File: src/rtl/uart_mem_bridge_if.sv
// rtl/uart_mem_bridge_if.sv - UART byte streams plus single-beat memory port for the debug bridge
// master is the bridge side; slave is the UART buffers and memory side.
interface uart_mem_bridge_if #(
  parameter int addr_width_p = 32,
  parameter int data_width_p = 64
);
  logic                    rx_v_i;
  logic [7:0]              rx_i;
  logic                    rx_yumi_o;
  logic                    tx_v_o;
  logic [7:0]              tx_o;
  logic                    tx_ready_and_i;
  logic                    mem_v_o;
  logic                    mem_w_o;
  logic [addr_width_p-1:0] mem_addr_o;
  logic [data_width_p-1:0] mem_data_o;
  logic                    mem_ready_and_i;
  logic                    mem_resp_v_i;
  logic [data_width_p-1:0] mem_resp_data_i;
  logic                    mem_resp_yumi_o;
  logic                    error_o;
  logic                    busy_o;

  modport master (
    input  rx_v_i, rx_i, tx_ready_and_i, mem_ready_and_i, mem_resp_v_i, mem_resp_data_i,
    output rx_yumi_o, tx_v_o, tx_o, mem_v_o, mem_w_o, mem_addr_o, mem_data_o,
           mem_resp_yumi_o, error_o, busy_o
  );

  modport slave (
    output rx_v_i, rx_i, tx_ready_and_i, mem_ready_and_i, mem_resp_v_i, mem_resp_data_i,
    input  rx_yumi_o, tx_v_o, tx_o, mem_v_o, mem_w_o, mem_addr_o, mem_data_o,
           mem_resp_yumi_o, error_o, busy_o
  );
endinterface

File: src/rtl/uart_mem_bridge.sv
// rtl/uart_mem_bridge.sv - serial command decoder issuing single-beat memory reads and writes
// Frames: 0x01 addr data (write, acked with 0x81) or 0x02 addr (read, data returned LSB first).
module uart_mem_bridge #(
  parameter int addr_width_p = 32,
  parameter int data_width_p = 64
) (
  input logic               clk_i,
  input logic               reset_i,
  uart_mem_bridge_if.master bus
);
  localparam int addr_bytes_lp = addr_width_p / 8;
  localparam int data_bytes_lp = data_width_p / 8;
  localparam int max_bytes_lp  = (addr_bytes_lp > data_bytes_lp) ? addr_bytes_lp : data_bytes_lp;
  localparam int cnt_width_lp  = $clog2(max_bytes_lp + 1);
  localparam logic [cnt_width_lp-1:0] addr_last_lp = cnt_width_lp'(addr_bytes_lp - 1);
  localparam logic [cnt_width_lp-1:0] data_last_lp = cnt_width_lp'(data_bytes_lp - 1);

  typedef enum logic [2:0] {IDLE, ADDR, DATA, REQ, RESP, SEND, ACK, ERR} state_e;

  state_e                  state_q, state_d;
  logic [cnt_width_lp-1:0] cnt_q, cnt_d;
  logic                    write_q, write_d;
  logic                    error_q, error_d;
  logic [addr_width_p-1:0] addr_q, addr_d;
  logic [data_width_p-1:0] data_q, data_d;

  logic rx_yumi, tx_v, tx_fire;

  assign rx_yumi = bus.rx_v_i & ((state_q == IDLE) | (state_q == ADDR) | (state_q == DATA));
  assign tx_v    = (state_q == SEND) | (state_q == ACK) | (state_q == ERR);
  assign tx_fire = tx_v & bus.tx_ready_and_i;

  always_comb begin
    state_d = state_q;
    cnt_d   = cnt_q;
    write_d = write_q;
    error_d = 1'b0;
    addr_d  = addr_q;
    data_d  = data_q;
    case (state_q)
      IDLE: if (bus.rx_v_i) begin
        cnt_d = '0;
        if ((bus.rx_i == 8'h01) || (bus.rx_i == 8'h02)) begin
          write_d = (bus.rx_i == 8'h01);
          state_d = ADDR;
        end else begin
          error_d = 1'b1;
          state_d = ERR;
        end
      end
      // Bytes arrive LSB first, so shifting in from the top leaves byte 0 at the bottom.
      ADDR: if (bus.rx_v_i) begin
        addr_d = addr_width_p'({bus.rx_i, addr_q} >> 8);
        if (cnt_q == addr_last_lp) begin
          cnt_d   = '0;
          state_d = write_q ? DATA : REQ;
        end else begin
          cnt_d = cnt_q + cnt_width_lp'(1);
        end
      end
      DATA: if (bus.rx_v_i) begin
        data_d = data_width_p'({bus.rx_i, data_q} >> 8);
        if (cnt_q == data_last_lp) begin
          cnt_d   = '0;
          state_d = REQ;
        end else begin
          cnt_d = cnt_q + cnt_width_lp'(1);
        end
      end
      REQ: if (bus.mem_ready_and_i) state_d = write_q ? ACK : RESP;
      RESP: if (bus.mem_resp_v_i) begin
        data_d  = bus.mem_resp_data_i;
        cnt_d   = '0;
        state_d = SEND;
      end
      SEND: if (bus.tx_ready_and_i) begin
        data_d = data_q >> 8;
        if (cnt_q == data_last_lp) begin
          cnt_d   = '0;
          state_d = IDLE;
        end else begin
          cnt_d = cnt_q + cnt_width_lp'(1);
        end
      end
      ACK:     if (bus.tx_ready_and_i) state_d = IDLE;
      ERR:     if (bus.tx_ready_and_i) state_d = IDLE;
      default: state_d = IDLE;
    endcase
  end

  always_ff @(posedge clk_i) begin
    if (reset_i) begin
      state_q <= IDLE;
      cnt_q   <= '0;
      write_q <= 1'b0;
      error_q <= 1'b0;
      addr_q  <= '0;
      data_q  <= '0;
    end else begin
      state_q <= state_d;
      cnt_q   <= cnt_d;
      write_q <= write_d;
      error_q <= error_d;
      addr_q  <= addr_d;
      data_q  <= data_d;
    end
  end

  always_comb begin
    bus.tx_o = 8'h00;
    case (state_q)
      SEND:    bus.tx_o = data_q[7:0];
      ACK:     bus.tx_o = 8'h81;
      ERR:     bus.tx_o = 8'hFF;
      default: bus.tx_o = 8'h00;
    endcase
  end

  assign bus.rx_yumi_o       = rx_yumi;
  assign bus.tx_v_o          = tx_v;
  assign bus.mem_v_o         = (state_q == REQ);
  assign bus.mem_w_o         = write_q;
  assign bus.mem_addr_o      = addr_q;
  assign bus.mem_data_o      = data_q;
  assign bus.mem_resp_yumi_o = (state_q == RESP) & bus.mem_resp_v_i;
  assign bus.error_o         = error_q;
  assign bus.busy_o          = (state_q != IDLE);

  logic unused_tx_fire;
  assign unused_tx_fire = tx_fire;
endmodule

File: src/flat_wrapper.sv
// flat-port wrapper written by rule: the top's interface ports become plain ports
module uart_mem_bridge_flat 
#(
  parameter int addr_width_p = 32,
  parameter int data_width_p = 64
)
  (clk_i, reset_i, bus_rx_v_i, bus_rx_i, bus_tx_ready_and_i, bus_mem_ready_and_i, bus_mem_resp_v_i, bus_mem_resp_data_i, bus_rx_yumi_o, bus_tx_v_o, bus_tx_o, bus_mem_v_o, bus_mem_w_o, bus_mem_addr_o, bus_mem_data_o, bus_mem_resp_yumi_o, bus_error_o, bus_busy_o);
  uart_mem_bridge_if #(.addr_width_p(addr_width_p), .data_width_p(data_width_p)) bus_i ();
  input logic clk_i;
  input logic reset_i;
  input wire logic [$bits(bus_i.rx_v_i)-1:0] bus_rx_v_i;
  input wire logic [$bits(bus_i.rx_i)-1:0] bus_rx_i;
  input wire logic [$bits(bus_i.tx_ready_and_i)-1:0] bus_tx_ready_and_i;
  input wire logic [$bits(bus_i.mem_ready_and_i)-1:0] bus_mem_ready_and_i;
  input wire logic [$bits(bus_i.mem_resp_v_i)-1:0] bus_mem_resp_v_i;
  input wire logic [$bits(bus_i.mem_resp_data_i)-1:0] bus_mem_resp_data_i;
  output wire logic [$bits(bus_i.rx_yumi_o)-1:0] bus_rx_yumi_o;
  output wire logic [$bits(bus_i.tx_v_o)-1:0] bus_tx_v_o;
  output wire logic [$bits(bus_i.tx_o)-1:0] bus_tx_o;
  output wire logic [$bits(bus_i.mem_v_o)-1:0] bus_mem_v_o;
  output wire logic [$bits(bus_i.mem_w_o)-1:0] bus_mem_w_o;
  output wire logic [$bits(bus_i.mem_addr_o)-1:0] bus_mem_addr_o;
  output wire logic [$bits(bus_i.mem_data_o)-1:0] bus_mem_data_o;
  output wire logic [$bits(bus_i.mem_resp_yumi_o)-1:0] bus_mem_resp_yumi_o;
  output wire logic [$bits(bus_i.error_o)-1:0] bus_error_o;
  output wire logic [$bits(bus_i.busy_o)-1:0] bus_busy_o;
  assign bus_i.rx_v_i = bus_rx_v_i;
  assign bus_i.rx_i = bus_rx_i;
  assign bus_i.tx_ready_and_i = bus_tx_ready_and_i;
  assign bus_i.mem_ready_and_i = bus_mem_ready_and_i;
  assign bus_i.mem_resp_v_i = bus_mem_resp_v_i;
  assign bus_i.mem_resp_data_i = bus_mem_resp_data_i;
  assign bus_rx_yumi_o = bus_i.rx_yumi_o;
  assign bus_tx_v_o = bus_i.tx_v_o;
  assign bus_tx_o = bus_i.tx_o;
  assign bus_mem_v_o = bus_i.mem_v_o;
  assign bus_mem_w_o = bus_i.mem_w_o;
  assign bus_mem_addr_o = bus_i.mem_addr_o;
  assign bus_mem_data_o = bus_i.mem_data_o;
  assign bus_mem_resp_yumi_o = bus_i.mem_resp_yumi_o;
  assign bus_error_o = bus_i.error_o;
  assign bus_busy_o = bus_i.busy_o;
  uart_mem_bridge #(.addr_width_p(addr_width_p), .data_width_p(data_width_p)) u_core (.clk_i(clk_i), .reset_i(reset_i), .bus(bus_i));
endmodule
File: config.mk
export PLATFORM = asap7
export DESIGN_NAME = uart_mem_bridge_flat
export DESIGN_NICKNAME = d
export VERILOG_FILES = /design/src/rtl/uart_mem_bridge_if.sv /design/src/rtl/uart_mem_bridge.sv /design/src/flat_wrapper.sv
export SDC_FILE = /design/constraint.sdc
export NUM_CORES = 1
export LEC_CHECK = 0
export ABC_AREA = 1
export ABC_CLOCK_PERIOD_IN_PS = 230
export BUFFER_PORTS_ARGS = -buffer_cell BUFx2_ASAP7_75t_R
export CORE_MARGIN = 2.5
export CORE_UTILIZATION = 54
export CORNER = BC
export CTS_CLUSTER_DIAMETER = 50
export CTS_CLUSTER_SIZE = 12
export DETAILED_ROUTE_END_ITERATION = 8
export GPL_TIMING_DRIVEN = 0
export HOLD_SLACK_MARGIN = 10.0
export PLACE_DENSITY = 0.86
export SLEW_MARGIN = 0
export SYNTH_ARGS = -nofsm -noshare
export SYNTH_HDL_FRONTEND = slang
export SYNTH_SLANG_ARGS = --single-unit
File: constraint.sdc
# times in ps, capacitances in fF
create_clock -name clk_i -period 230 [get_ports clk_i]
set_clock_uncertainty 15 [all_clocks]
set_input_delay 0 -clock clk_i [delete_from_list [all_inputs] [get_ports clk_i]]
set_output_delay 0 -clock clk_i [all_outputs]
set_load 0.5 [all_outputs]
# Word level (Yosys, flattened, before mapping)
# Cells that the tools add are included.
[word_totals]
ff_bits = 105
latch_bits = 0
ramBits = 0
mem_bits_ro = 0
input_bits = 78
out_inout_bits = 111
elab_cells = 76
n_memories = 0
[classes]
addsub = 1
multipliers = 0
n_div = 0
n_lt_le_gt_ge = 0
n_eq_ne = 21
shifts = 0
mux = 28
bitwise = 8
reduce_logical = 12
[ops]
columns = ["op", "count"]
rows = [
  ["$mux 64", 3],
  ["$pmux 64 s3", 1],
  ["$mux 3", 11],
  ["$mux 4", 7],
  ["$pmux 8 s3", 1],
  ["$pmux 3 s7", 1],
  ["$pmux 4 s5", 1],
  ["$ne 2x2->1 const B", 9],
  ["$eq 3x3->1 const B", 4],
  ["$reduce_and 10->1", 1],
  ["$eq 8x1->1 const B", 1],
  ["$eq 8x2->1 const B", 1],
  ["$eq 3x2->1 const B", 2],
  ["$reduce_and 6->1", 1],
  ["$reduce_bool 3->1", 2],
  ["$reduce_bool 5->1", 1],
  ["$add 4x1->4 const B", 1],
  ["$eq 4x2->1 const B", 1],
  ["$eq 4x3->1 const B", 1],
  ["$or 1x1->1", 4],
  ["$reduce_and 4->1", 1],
  ["$eq 3x1->1 const B", 1],
  ["$logic_not 3->1", 1],
  ["$reduce_and 3->1", 1],
  ["9 further kinds", 12],
]

# Longest topological paths before layout
# Gate-level depths: netlist of run 1.
[depth]
ltp_word = 5
depth_mapped = 10
ltp_nobuf = 8

# Worst setup path before layout of run 1
# No wires, ideal clock.
[synth_timing]
path_kind = "register to register"
from = "register u_core.state_q[2]"
to = "register u_core.data_q[4], in the netlist u_core.bus.mem_data_o[4]"
setup_time_ps = 15.0
arrival_time_ps = 178.5
required_time_ps = 200.0
slack_ps = 21.4
path_stages_with_launch = 11
path_buffers = 3
synth_period_minus_slack_ps = 208.6
path_cell_list = "DFFHQNx1 -> BUFx6f -> INVx3 -> NAND2x2 -> NOR2x2 -> AOI22x1 -> NAND2x2 -> BUFx12f -> BUFx12f -> AOI21x1 -> OA21x2"
[synth_via]
elab_chain_len = 3
word_cells_on_any_way = 9
classes_between = "eq/ne (6); mux (1); reduce/logical (2)"
[synth_lines]
columns = ["element", "line", "rtl"]
rows = [
  ["start: declaration", "uart_mem_bridge.sv:20", "state_e state_q, state_d;"],
  ["start signal: assignment", "uart_mem_bridge.sv:100", "state_q <= state_d;"],
  ["$eq 3x3->1 or $eq 3x2->1 (tied branches)", "uart_mem_bridge.sv:40", "case (state_q)"],
  ["$ne 2x2->1 (no line) or $reduce_bool 3->1 (tied branches)", "n/a", ""],
  ["$reduce_and 4->1 (no line)", "n/a", ""],
  ["end signal: assignment", "uart_mem_bridge.sv:105", "data_q <= data_d;"],
  ["end: declaration", "uart_mem_bridge.sv:25", "logic [data_width_p-1:0] data_q, data_d;"],
]
# Several ways; a longest one is shown, not always the timed one.
# A chain may end at the register's enable or synchronous reset.

# Final worst setup path of run 1
[layout_timing]
from = "register u_core.state_q[0]"
to = "register u_core.data_q[19], in the netlist u_core.bus.mem_data_o[19]"
# The elaborated chain is that of the path after synthesis.

==> impl_metrics.csv, run 1 <==
group,metric,value,unit
setup_path,path_class,"flop to flop",
route,wl_m3,1750,µm
route,ant_nets,0,
synthesis,synth_top_area_share,36.6,%
power_and_ir_drop,power_density,32000,nW/µm²
sta,tightest_slew,44.4,ps
route,routed.top_layer,"M7",
sta,maxClockFrequency,4410,MHz
grt,grt_max_degree,20,
layout,drive_above_1_share,60.0,%
synthesis,synth.most_common_cell,"INVx1",
synthesis,ys_ff_latch,105,
route,wl_m4,421,µm
synthesis,syn_area_per_cell,0.122,µm²
place,portBuffers,187,
synthesis,synth_cell_types,29,
setup_path,crit_path_frequent_cell,"BUFx2",
route,avgRoutedWirePerCell,2.46,µm
power_and_ir_drop,ir_worst_vdd,0.00891,V
floorplan,die_w,17.5,µm
setup_path,required,260,ps
clocking,cts_root_buffer,"BUFx4",
grt,grt_pass1_wl,3780,µm
setup_path,crit_buf_inv,4,
sta,hold_viol,0,
floorplan,fp.coreArea,150,µm²
route,drc,0,
setup_path,crit_arrival,256,ps
floorplan,initial_utilization,55.7,%
sta,slew_viol_final,0,
synthesis,synth_ff_type,"DFFHQNx1",
clocking,clk_pin_slew,25,ps
setup_path,critPathLaunchType,"flop",
synthesis,ys_top_cells_by_count,"INVx1 (120), DFFHQNx1 (105), AOI21x1 (72), NOR2x1 (71), OA21x2 (68)",
synthesis,yosys_warnings,1,
clocking,ctsHtreeMaxLevel,3,
synthesis,syn-num-nets,762,
floorplan,die_y,17.5,µm
sta,setup_slack,3.29,ps
place,pre_cts_ws,6.44,ps
synthesis,netlist_area,83.8,µm²
floorplan,dieArea,305,µm²
route,wirelength,3350,µm
grt,grt_usage,9.67,%
setup_path,cp_max_fo,10,
job,cap_viol_max_count,0,
setup_path,crit_family,"buffers and inverters",
synthesis,synthCells,684,
route,via_per_inst,6.87,
layout,antenna_cells,0,
layout,regArea,30.6,µm²
layout,area_growth,56.4,%
sta,fin_crit,227,ps
sta,relSlewSlack,86.1,%
power_and_ir_drop,power.total,4.19,mW
place,place_hpwl,1750,µm
sta,final-setup-viol-count,0,
synthesis,async_reset_ff_share,0,%
synthesis,synth_area_leaders,"DFFHQNx1 (37%), AOI21x1 (10%), OA21x2 (8.3%)",
clocking,cts_tree,"done",
layout,nFillCells,456,
setup_path,end_kind,"flop",
grt,grt_overflow_total,0,
route,firstDrtPassIters,4,
floorplan,rows,45,
layout,multiInputGateArea,42.2,µm²
clocking,numCtsBuffers,9,
clocking,cts.sinks,105,
setup_path,cpMaxStageDelayCell,"DFFHQNx1",
synthesis,synth.largest_area_cell,"DFFHQNx1",
setup_path,reg2reg_slack,3,ps
grt,grt_pass1_vias,7256,
place,gp_congestion,0.566,
power_and_ir_drop,p_leak,83.9,nW
setup_path,max_stage_delay,39,ps
route,vias,9341,
clocking,cts_buffer_depth,2,
route,drt_iter0_markers,213,
route,drt-m2-wl,933,µm
layout,finish.net_count,1343,
hold_path,hold_class,"input pin to flop",
floorplan,ioPinCount,189,
setup_path,crit_path_cell_trace,"BUFx4f -> NAND2x2 -> NOR2x2 -> BUFx3 -> BUFx2 -> NOR2x1 -> AO21x1 -> BUFx2 -> OA21x2",
sta,finalCritPeriodShare,98.6,%
clocking,worst_skew_pair.late_latency,52,ps
run_status,status,"completed",
synthesis,yosysSeqAreaShare,36.6,%
## worst reg2reg max path, stage by stage, from the launching register on
cell      delay [ps]
DFFHQNx1          39
BUFx4f            21
NAND2x2           18
NOR2x2            17
BUFx3             19
BUFx2             29
NOR2x1            15
AO21x1            15
BUFx2             15
OA21x2            17
## metal layers
| layer | vias to the layer above | global-route usage [%] |
|---|---|---|
| M6 | 8 | 0 |
| M3 | 937 | 20.3 |
| M2 | 4811 | 18.7 |
| M4 | 211 | 4.01 |
| M7 | - | 0 |
| M5 | 8 | 3.84 |
| M1 | 3366 | - |
## final cells by class
type / count / share of cell area (%)
Timing Repair Buffer: 571 / 31.8
Buffer: 49 / 4.35
Clock buffer: 13 / 1.72
Tap cell: 90 / 2.00
Clock inverter: 3 / 0.445
Sequential cell: 105 / 23.4
Inverter: 121 / 4.07
Multi-Input combinational cell: 408 / 32.2
## final timing paths
path / cells after the start / end / startpoint
setup / recovery: 9 / u_core.bus.mem_data_o[19] / u_core.state_q[0]
hold / removal: 7 / u_core.bus.mem_data_o[8] / bus_mem_resp_data_i[8]
setup reg to reg: 9 / u_core.bus.mem_data_o[19] / u_core.state_q[0]
hold reg to reg: 2 / u_core.bus.mem_data_o[0] / u_core.bus.mem_data_o[0]
## registers in the layout, indices dropped and copies added, names as in the netlist
| register | cells |
|---|---|
| u_core.state_q | 3 |
| u_core.cnt_q | 4 |
| u_core.bus.mem_addr_o | 32 |
| u_core.bus.error_o | 1 |
| u_core.bus.mem_data_o | 64 |
| u_core.bus.mem_w_o | 1 |
## stage by stage
| step | utilization (%) | area (µm²) | std cells | hold slack [ps] | TNS [ps] |
|---|---|---|---|---|---|
| after global placement | 66.6 | 100 | 961 | 10.6 | 0 |
| final | 87.2 | 131 | 1360 | 10.3 | 0 |
| after detailed placement | 66.6 | 100 | 961 | 10.7 | 0 |
| after floorplan | - | 83.8 | 684 | -4.18 | 0 |
| after global routing | 87.2 | 131 | 1360 | 8.72 | -5.06 |
| after CTS | 78.0 | 117 | 1173 | -23.1 | 0 |
## layout by cell type, fill, tap and decap left out, drive strengths merged
cell type	synthesis	layout
BUF	50	633
INV	121	123
DFFHQN	105	105
NOR2	73	73
AOI21	72	72
OA21	68	68
AO21	58	58
NAND2	56	56
OA211	38	38
OAI21	9	9
AO22	8	8
NAND3	7	7
AND2	4	4
OR2	2	2
XOR2	2	2
NOR3	2	2
XNOR2	2	2
AOI211	2	2
AND3	2	2
AOI22	1	1
OAI22	1	1
AND4	1	1
CKINVDC	0	1
## where the power goes
part           internal [mW]  leakage, nW  switching (mW)
Combinational           1.17         64.4            1.03
Clock                  0.283         2.37           0.274
Sequential              1.14         17.1           0.289
## cell families (layout without fill, tap and decap cells)
logic type      count (synthesis)  in the layout  share of synthesized area, %
compound gates                257            257                          32.9
buf+inv                       171            757                          13.2
simple gates                  147            147                          16.6
xor+xnor                        4              4                         0.766
flops                         105            105                          36.6
## repair_timing
| action | CTS | global route |
|---|---|---|
| hold buffers | 197 | 183 |
| endpoints found under the setup margin | 1 | 62 |
| setup buffers | 0 | 4 |
| resized for setup | 1 | 4 |
| hold endpoints to repair | 103 | 73 |
| pin swaps | 0 | 2 |
Power figures use the tool's default switching activity.
==> run 2: changes to the inputs <==
==> constraint.sdc (replaced) <==
# times in ps, capacitances in fF
create_clock -name clk_i -period 230 [get_ports clk_i]
set_clock_uncertainty 15 [all_clocks]
set_input_delay 23 -clock clk_i [delete_from_list [all_inputs] [get_ports clk_i]]
set_output_delay 23 -clock clk_i [all_outputs]
set_load 0.5 [all_outputs]
==> run 2 against run 1 <==
  * Final area decreased by 7.8%
  * Worst setup slack improved by 0.56 ps
  * Combinational power decreased by 2%
  * Via count decreased by 13%
  * Sequential share of layout area increased by 2.0 points
  * Maximum frequency increased by 0.25%
  * Non-clock buffer count decreased by 145
  * Power decreased by 1.6%
  * Critical endpoint is now bus_mem_resp_yumi_o
  * Largest cell class is now multi-input combinational cells
==> impl_metrics.csv, run 2 (synthesized netlist as in run 1, its figures left out) <==
group,metric,value,unit
run_status,status,"completed",
clocking,numCtsBuffers,9,
power_and_ir_drop,switchingPower,1.51,mW
route,via_per_inst,6.67,
power_and_ir_drop,power.total,4.12,mW
layout,nFillCells,635,
floorplan,die_y,17.5,µm
grt,grt_pass1_vias,7335,
clocking,ctsHtreeMaxLevel,3,
layout,finish.net_count,1198,
place,dp_cells,961,
clocking,clk_pin_slew,24,ps
setup_path,reg2reg_slack,8,ps
power_and_ir_drop,switching_share,36.6,%
route,wl_m4,339,µm
route,drt-m2-wl,829,µm
place,place_hpwl,1750,µm
setup_path,critPathLaunchType,"flop",
power_and_ir_drop,combPwrFrac,52.4,%
layout,antenna_cells,0,
layout,design_area,121,µm²
layout,area_growth,44.2,%
sta,hold_viol,0,
setup_path,end_kind,"output port",
setup_path,path_class,"flop to output port",
grt,grt_max_degree,19,
sta,whs,8.83,ps
setup_path,cp_max_fo,7,
route,firstDrtPassIters,4,
grt,grt_usage,9.90,%
clocking,cts.sinks,105,
route,drc,0,
clocking,worst_skew_pair.late_latency,52,ps
clocking,cts_root_buffer,"BUFx4",
setup_path,cpMaxStageDelayCell,"DFFHQNx1",
power_and_ir_drop,ir_worst_vdd,0.00986,V
route,vias,8106,
setup_path,max_stage_delay,40,ps
floorplan,ioPinCount,189,
floorplan,dieArea,305,µm²
hold_path,hold_class,"input pin to flop",
layout,final_common_cell,"BUFx2",
clocking,cts_buffer_depth,2,
sta,rsz0062_at_grt,"true",
sta,fin_crit,226,ps
power_and_ir_drop,p_leak,78.3,nW
place,portBuffers,187,
route,avgRoutedWirePerCell,2.20,µm
sta,tightest_slew,52.4,ps
layout,final_util,80.4,%
layout,final_cells,1215,
job,cap_viol_max_count,0,
floorplan,rows,45,
setup_path,crit_arrival,188,ps
setup_path,r2r_end,"u_core.bus.mem_data_o[47]",
layout,regArea,30.6,µm²
layout,drive_above_1_share,54.8,%
grt,grt_pass1_wl,3870,µm
grt,grt_overflow_total,0,
layout,final_cell_mix,"BUFx2 (430), INVx1 (118), DFFHQNx1 (105)",
setup_path,r2r_start,"u_core.state_q[1]",
layout,multiInputGateArea,42.2,µm²
floorplan,fp.coreArea,150,µm²
route,wirelength,2670,µm
power_and_ir_drop,power_density,34100,nW/µm²
setup_path,rr_worst_depth,9,
route,wl_m3,1330,µm
sta,relSlewSlack,83.6,%
sta,maxClockFrequency,4420,MHz
setup_path,crit_path_cell_trace,"BUFx4f -> NAND2x2 -> NOR2x2 -> BUFx6f -> AND2x2 -> BUFx2",
sta,final-setup-viol-count,0,
clocking,cts_tree,"done",
setup_path,required,192,ps
layout,largest_reg_flops,64,
place,dpl_cell_area,100,µm²
sta,slew_viol_final,0,
route,drt_iter0_markers,184,
sta,finalCritPeriodShare,98.3,%
floorplan,die_w,17.5,µm
setup_path,crit_end,"bus_mem_resp_yumi_o",
floorplan,initial_utilization,55.7,%
setup_path,cp-startpoint,"u_core.state_q[1]",
power_and_ir_drop,p_seq_share,34.4,%
route,ant_nets,0,
place,gp_congestion,0.566,
power_and_ir_drop,power_frac_clock,13.2,%
power_and_ir_drop,internal-power,2.61,mW
## run 2: power groups by stage
stage / clock network (mW) / registers [mW] / logic (mW)
floorplan: 0 / 1.41 / 1.39
global placement: 0 / 1.44 / 1.83
detailed placement: 0 / 1.44 / 1.84
CTS: 0.543 / 1.40 / 2.08
global route: 0.562 / 1.43 / 2.25
finish: 0.546 / 1.42 / 2.16
## run 2: worst max-delay path, delay by kind of cell, from the launching register on
kind | cells | cell delay (ps)
buffers and inverters | 3 | 49
AND/OR/NAND/NOR | 3 | 45
flip-flops | 1 | 40
## run 2: how the worst min path moves through the flow
| stage | cells after the start | slack [ps] | start | end |
|---|---|---|---|---|
| after floorplan | 1 | 19 | bus_rx_i[0] | u_core.bus.mem_addr_o[24] |
| after global placement | 2 | 32 | u_core.bus.mem_data_o[7] | u_core.bus.mem_data_o[7] |
| after detailed placement | 2 | 32 | u_core.bus.mem_data_o[7] | u_core.bus.mem_data_o[7] |
| after CTS | 3 | -18 | reset_i | u_core.bus.mem_data_o[63] |
| after global routing | 6 | 10 | bus_mem_resp_v_i | u_core.cnt_q[3] |
| final | 6 | 9 | bus_mem_ready_and_i | u_core.state_q[2] |
## run 2: what timing repair did
action	in CTS	in global routing
hold buffers	199	31
gates resized for setup	5	10
endpoints found under the setup margin	9	49
pin swaps	0	1
endpoints found under the hold margin	81	69
setup buffers	6	3
## run 2: metal layers
layer | vias up | GRT usage [%] | share of wire (%)
M1 | 3076 | - | -
M2 | 4228 | 19.1 | 31
M3 | 635 | 21.0 | 50
M4 | 161 | 3.87 | 13
M5 | 4 | 3.90 | 6.1
M6 | 2 | 0 | 0
M7 | - | 0 | 0
## run 2: stage by stage
stage,TNS (ps),setup WS [ps]
after global routing,-3.71,-3.10
after floorplan,0,21.4
final,0,3.85
after CTS,0,0.490
after global placement,0,6.60
after detailed placement,0,6.44
## run 2: area by class of cell
cell class                 instances  area share, %
multi-input combinational        408           34.9
timing repair buffer             426           25.9
sequential                       105           25.4
buffer                            49           4.91
inverter                         121           4.43
tap                               90           2.17
clock buffer                      13           1.87
clock inverter                     3          0.483
==> run 3: changes to the inputs <==
ABC_AREA = default   (was 1)
ABC_CLOCK_PERIOD_IN_PS = default   (was 230)
CORE_UTILIZATION = 53   (was 54)
PLACE_DENSITY = 0.85   (was 0.86)
SLEW_MARGIN = default   (was 0)
==> run 3 against run 2 <==
  * The flow now finishes with violations (setup timing)
  * Core utilization decreased by 1.8 points
  * Critical path depth rose by 2
  * Synthesized cell count fell by 12%
  * Power fell by 15%
  * Maximum frequency is 2.2% lower
  * Worst setup slack worse by 5.1 ps
  * Clock power shrank 1%
  * Sequential share of layout area grew 1.6 points
==> impl_metrics.csv, run 3 <==
group,metric,value,unit
run_status,status,"complete, but fails checks",
run_status,violations,"setup timing",
power_and_ir_drop,internal-power,2.26,mW
synthesis,syn-num-nets,677,
power_and_ir_drop,power_frac_clock,15.5,%
route,wl_m3,1390,µm
setup_path,crit_arrival,255,ps
power_and_ir_drop,p_leak,73.0,nW
clocking,cts_root_buffer,"BUFx4",
hold_path,hold_class,"input pin to flop",
synthesis,synth.most_common_cell,"INVx1",
floorplan,initial_utilization,54.6,%
place,dpl_cell_area,95.0,µm²
place,gp_congestion,0.582,
synthesis,async_reset_ff_share,0,%
layout,antenna_cells,0,
route,wl_m4,334,µm
floorplan,dieArea,296,µm²
sta,slew_viol_final,0,
clocking,clk_pin_slew,24,ps
layout,drive_above_1_share,57.7,%
synthesis,yosysSeqAreaShare,38.9,%
route,avgRoutedWirePerCell,2.49,µm
synthesis,syn_area_per_cell,0.132,µm²
grt,grt_overflow_total,0,
synthesis,synth_area_leaders,"DFFHQNx1 (39%), OA211x2 (14%), AOI211x1 (12%)",
synthesis,synthCells,599,
layout,design_area,114,µm²
floorplan,die_y,17.2,µm
grt,grt_pass1_vias,7217,
power_and_ir_drop,power.total,3.48,mW
clocking,worst_skew_pair.late_latency,51,ps
clocking,cts_buffer_depth,2,
layout,largest_reg_flops,64,
sta,fin_crit,231,ps
grt,grt_usage,10.3,%
route,via_per_inst,7.11,
setup_path,cp_max_fo,10,
clocking,cts.sinks,105,
grt,grt_max_degree,20,
setup_path,crit_path_frequent_cell,"BUFx3",
sta,hold_viol,0,
power_and_ir_drop,switchingPower,1.22,mW
route,vias,7782,
route,firstDrtPassIters,4,
layout,final_cells,1094,
synthesis,netlist_area,78.8,µm²
clocking,numCtsBuffers,9,
floorplan,ioPinCount,189,
synthesis,synth_cell_types,33,
power_and_ir_drop,power_density,30700,nW/µm²
sta,maxClockFrequency,4320,MHz
floorplan,fp.coreArea,144,µm²
place,dp_cells,874,
synthesis,synth.largest_area_cell,"DFFHQNx1",
synthesis,synth_top_area_share,38.9,%
layout,final_common_cell,"BUFx2",
layout,final_cell_mix,"BUFx2 (398), INVx1 (106), DFFHQNx1 (105)",
sta,rsz0062_at_grt,"true",
route,drc,0,
route,ant_nets,0,
clocking,cts_tree,"done",
sta,setup_tns,-2.74,ps
synthesis,ys_ff_latch,105,
place,portBuffers,187,
floorplan,die_w,17.2,µm
power_and_ir_drop,combPwrFrac,48.2,%
sta,setup_slack,-1.24,ps
setup_path,critPathLaunchType,"flop",
layout,finish.net_count,1079,
place,place_hpwl,1790,µm
power_and_ir_drop,ir_worst_vdd,0.00958,V
setup_path,path_class,"flop to flop",
route,drt-m2-wl,838,µm
setup_path,cpMaxStageDelayCell,"DFFHQNx1",
synthesis,ys_top_cells_by_count,"INVx1 (106), DFFHQNx1 (105), OA211x2 (97), NAND2x1 (64), AOI211x1 (56)",
layout,final_util,78.6,%
setup_path,end_kind,"flop",
setup_path,required,254,ps
route,wirelength,2730,µm
setup_path,crit_path_cell_trace,"BUFx3 -> BUFx3 -> AND2x4 -> NAND2x2 -> OAI22x1 -> BUFx3 -> OA211x2 -> AOI211x1",
sta,relSlewSlack,77.3,%
power_and_ir_drop,p_seq_share,36.3,%
sta,tightest_slew,72.6,ps
clocking,ctsHtreeMaxLevel,3,
synthesis,yosys_warnings,1,
setup_path,max_stage_delay,46,ps
sta,final-setup-viol-count,5,
power_and_ir_drop,switching_share,35.1,%
floorplan,rows,44,
synthesis,synth_ff_type,"DFFHQNx1",
layout,area_growth,44.0,%
grt,grt_pass1_wl,3910,µm
route,drt_iter0_markers,241,
job,cap_viol_max_count,0,
sta,finalCritPeriodShare,101,%
## run 3: cell types whose count changed after synthesis, sizes merged, moves of 13 or more
cell,previous run,this run
AOI21,72,9
AO21,58,43
INV,121,108
NOR2,73,7
OA211,38,97
AOI211,2,56
OA21,68,7
## run 3: power by group through the flow
stage | clock network, mW | registers (mW) | logic, mW
after detailed placement | 0 | 1.29 | 1.45
after CTS | 0.533 | 1.26 | 1.56
after global placement | 0 | 1.29 | 1.43
final | 0.539 | 1.26 | 1.68
after floorplan | 0 | 1.26 | 1.04
after global routing | 0.554 | 1.27 | 1.74
## run 3: layout make-up
type	instances	area [µm²]
buffer	51	5.02
tap	88	2.57
fill	587	30.8
clock inverter	2	0.219
multi-input combinational	332	38.6
sequential	105	30.6
inverter	108	4.77
timing repair buffer	394	29.3
clock buffer	14	2.38
## run 3: per-layer routing
metal | global-route usage [%] | part of all wire, %
M5 | 4.00 | 6.1
M4 | 4.87 | 12
M7 | 0 | 0
M6 | 0 | 0
M3 | 22.3 | 51
M2 | 18.7 | 31
## run 3: path summary, 6_finish.rpt
kind | start | end | slack [ps] | cells after the start
setup / recovery | u_core.state_q[2] | u_core.bus.mem_data_o[54] | -1 | 8
hold / removal | bus_mem_resp_data_i[30] | u_core.bus.mem_data_o[30] | 11 | 6
setup reg to reg | u_core.state_q[2] | u_core.bus.mem_data_o[54] | -1 | 8
hold reg to reg | u_core.bus.mem_data_o[47] | u_core.bus.mem_data_o[47] | 29 | 1
## run 3: cell families after synthesis
kind of cell / share of synthesized area, %
AOI/OAI and AO/OA: 36.9
xor gates and xnor gates: 0.204
buffers and inverters: 12.5
DFF: 38.9
and+or+nand+nor: 11.6
## run 3: critical path: cells and delay by family, from the launching register on
family	cells	cell delay [ps]
and+or+nand+nor	2	29
buffers and inverters	3	60
DFF	1	46
AOI/OAI and AO/OA	3	65
## run 3: repair_timing
action,CTS,global route
endpoints found under the setup margin,12,62
hold buffers,179,4
gates resized for setup,9,15
gates cloned,0,4
setup buffers,4,17
pin swaps,1,5
endpoints found under the hold margin,76,4
## run 3: metrics by stage
step / setup slack (ps) / hold WS (ps)
after detailed placement: 9.43 / 26.1
after global placement: 10.7 / 26.1
final: -1.24 / 10.8
after global routing: -6.21 / 9.80
after CTS: -11.0 / 9.85
after floorplan: 24.5 / 12.8
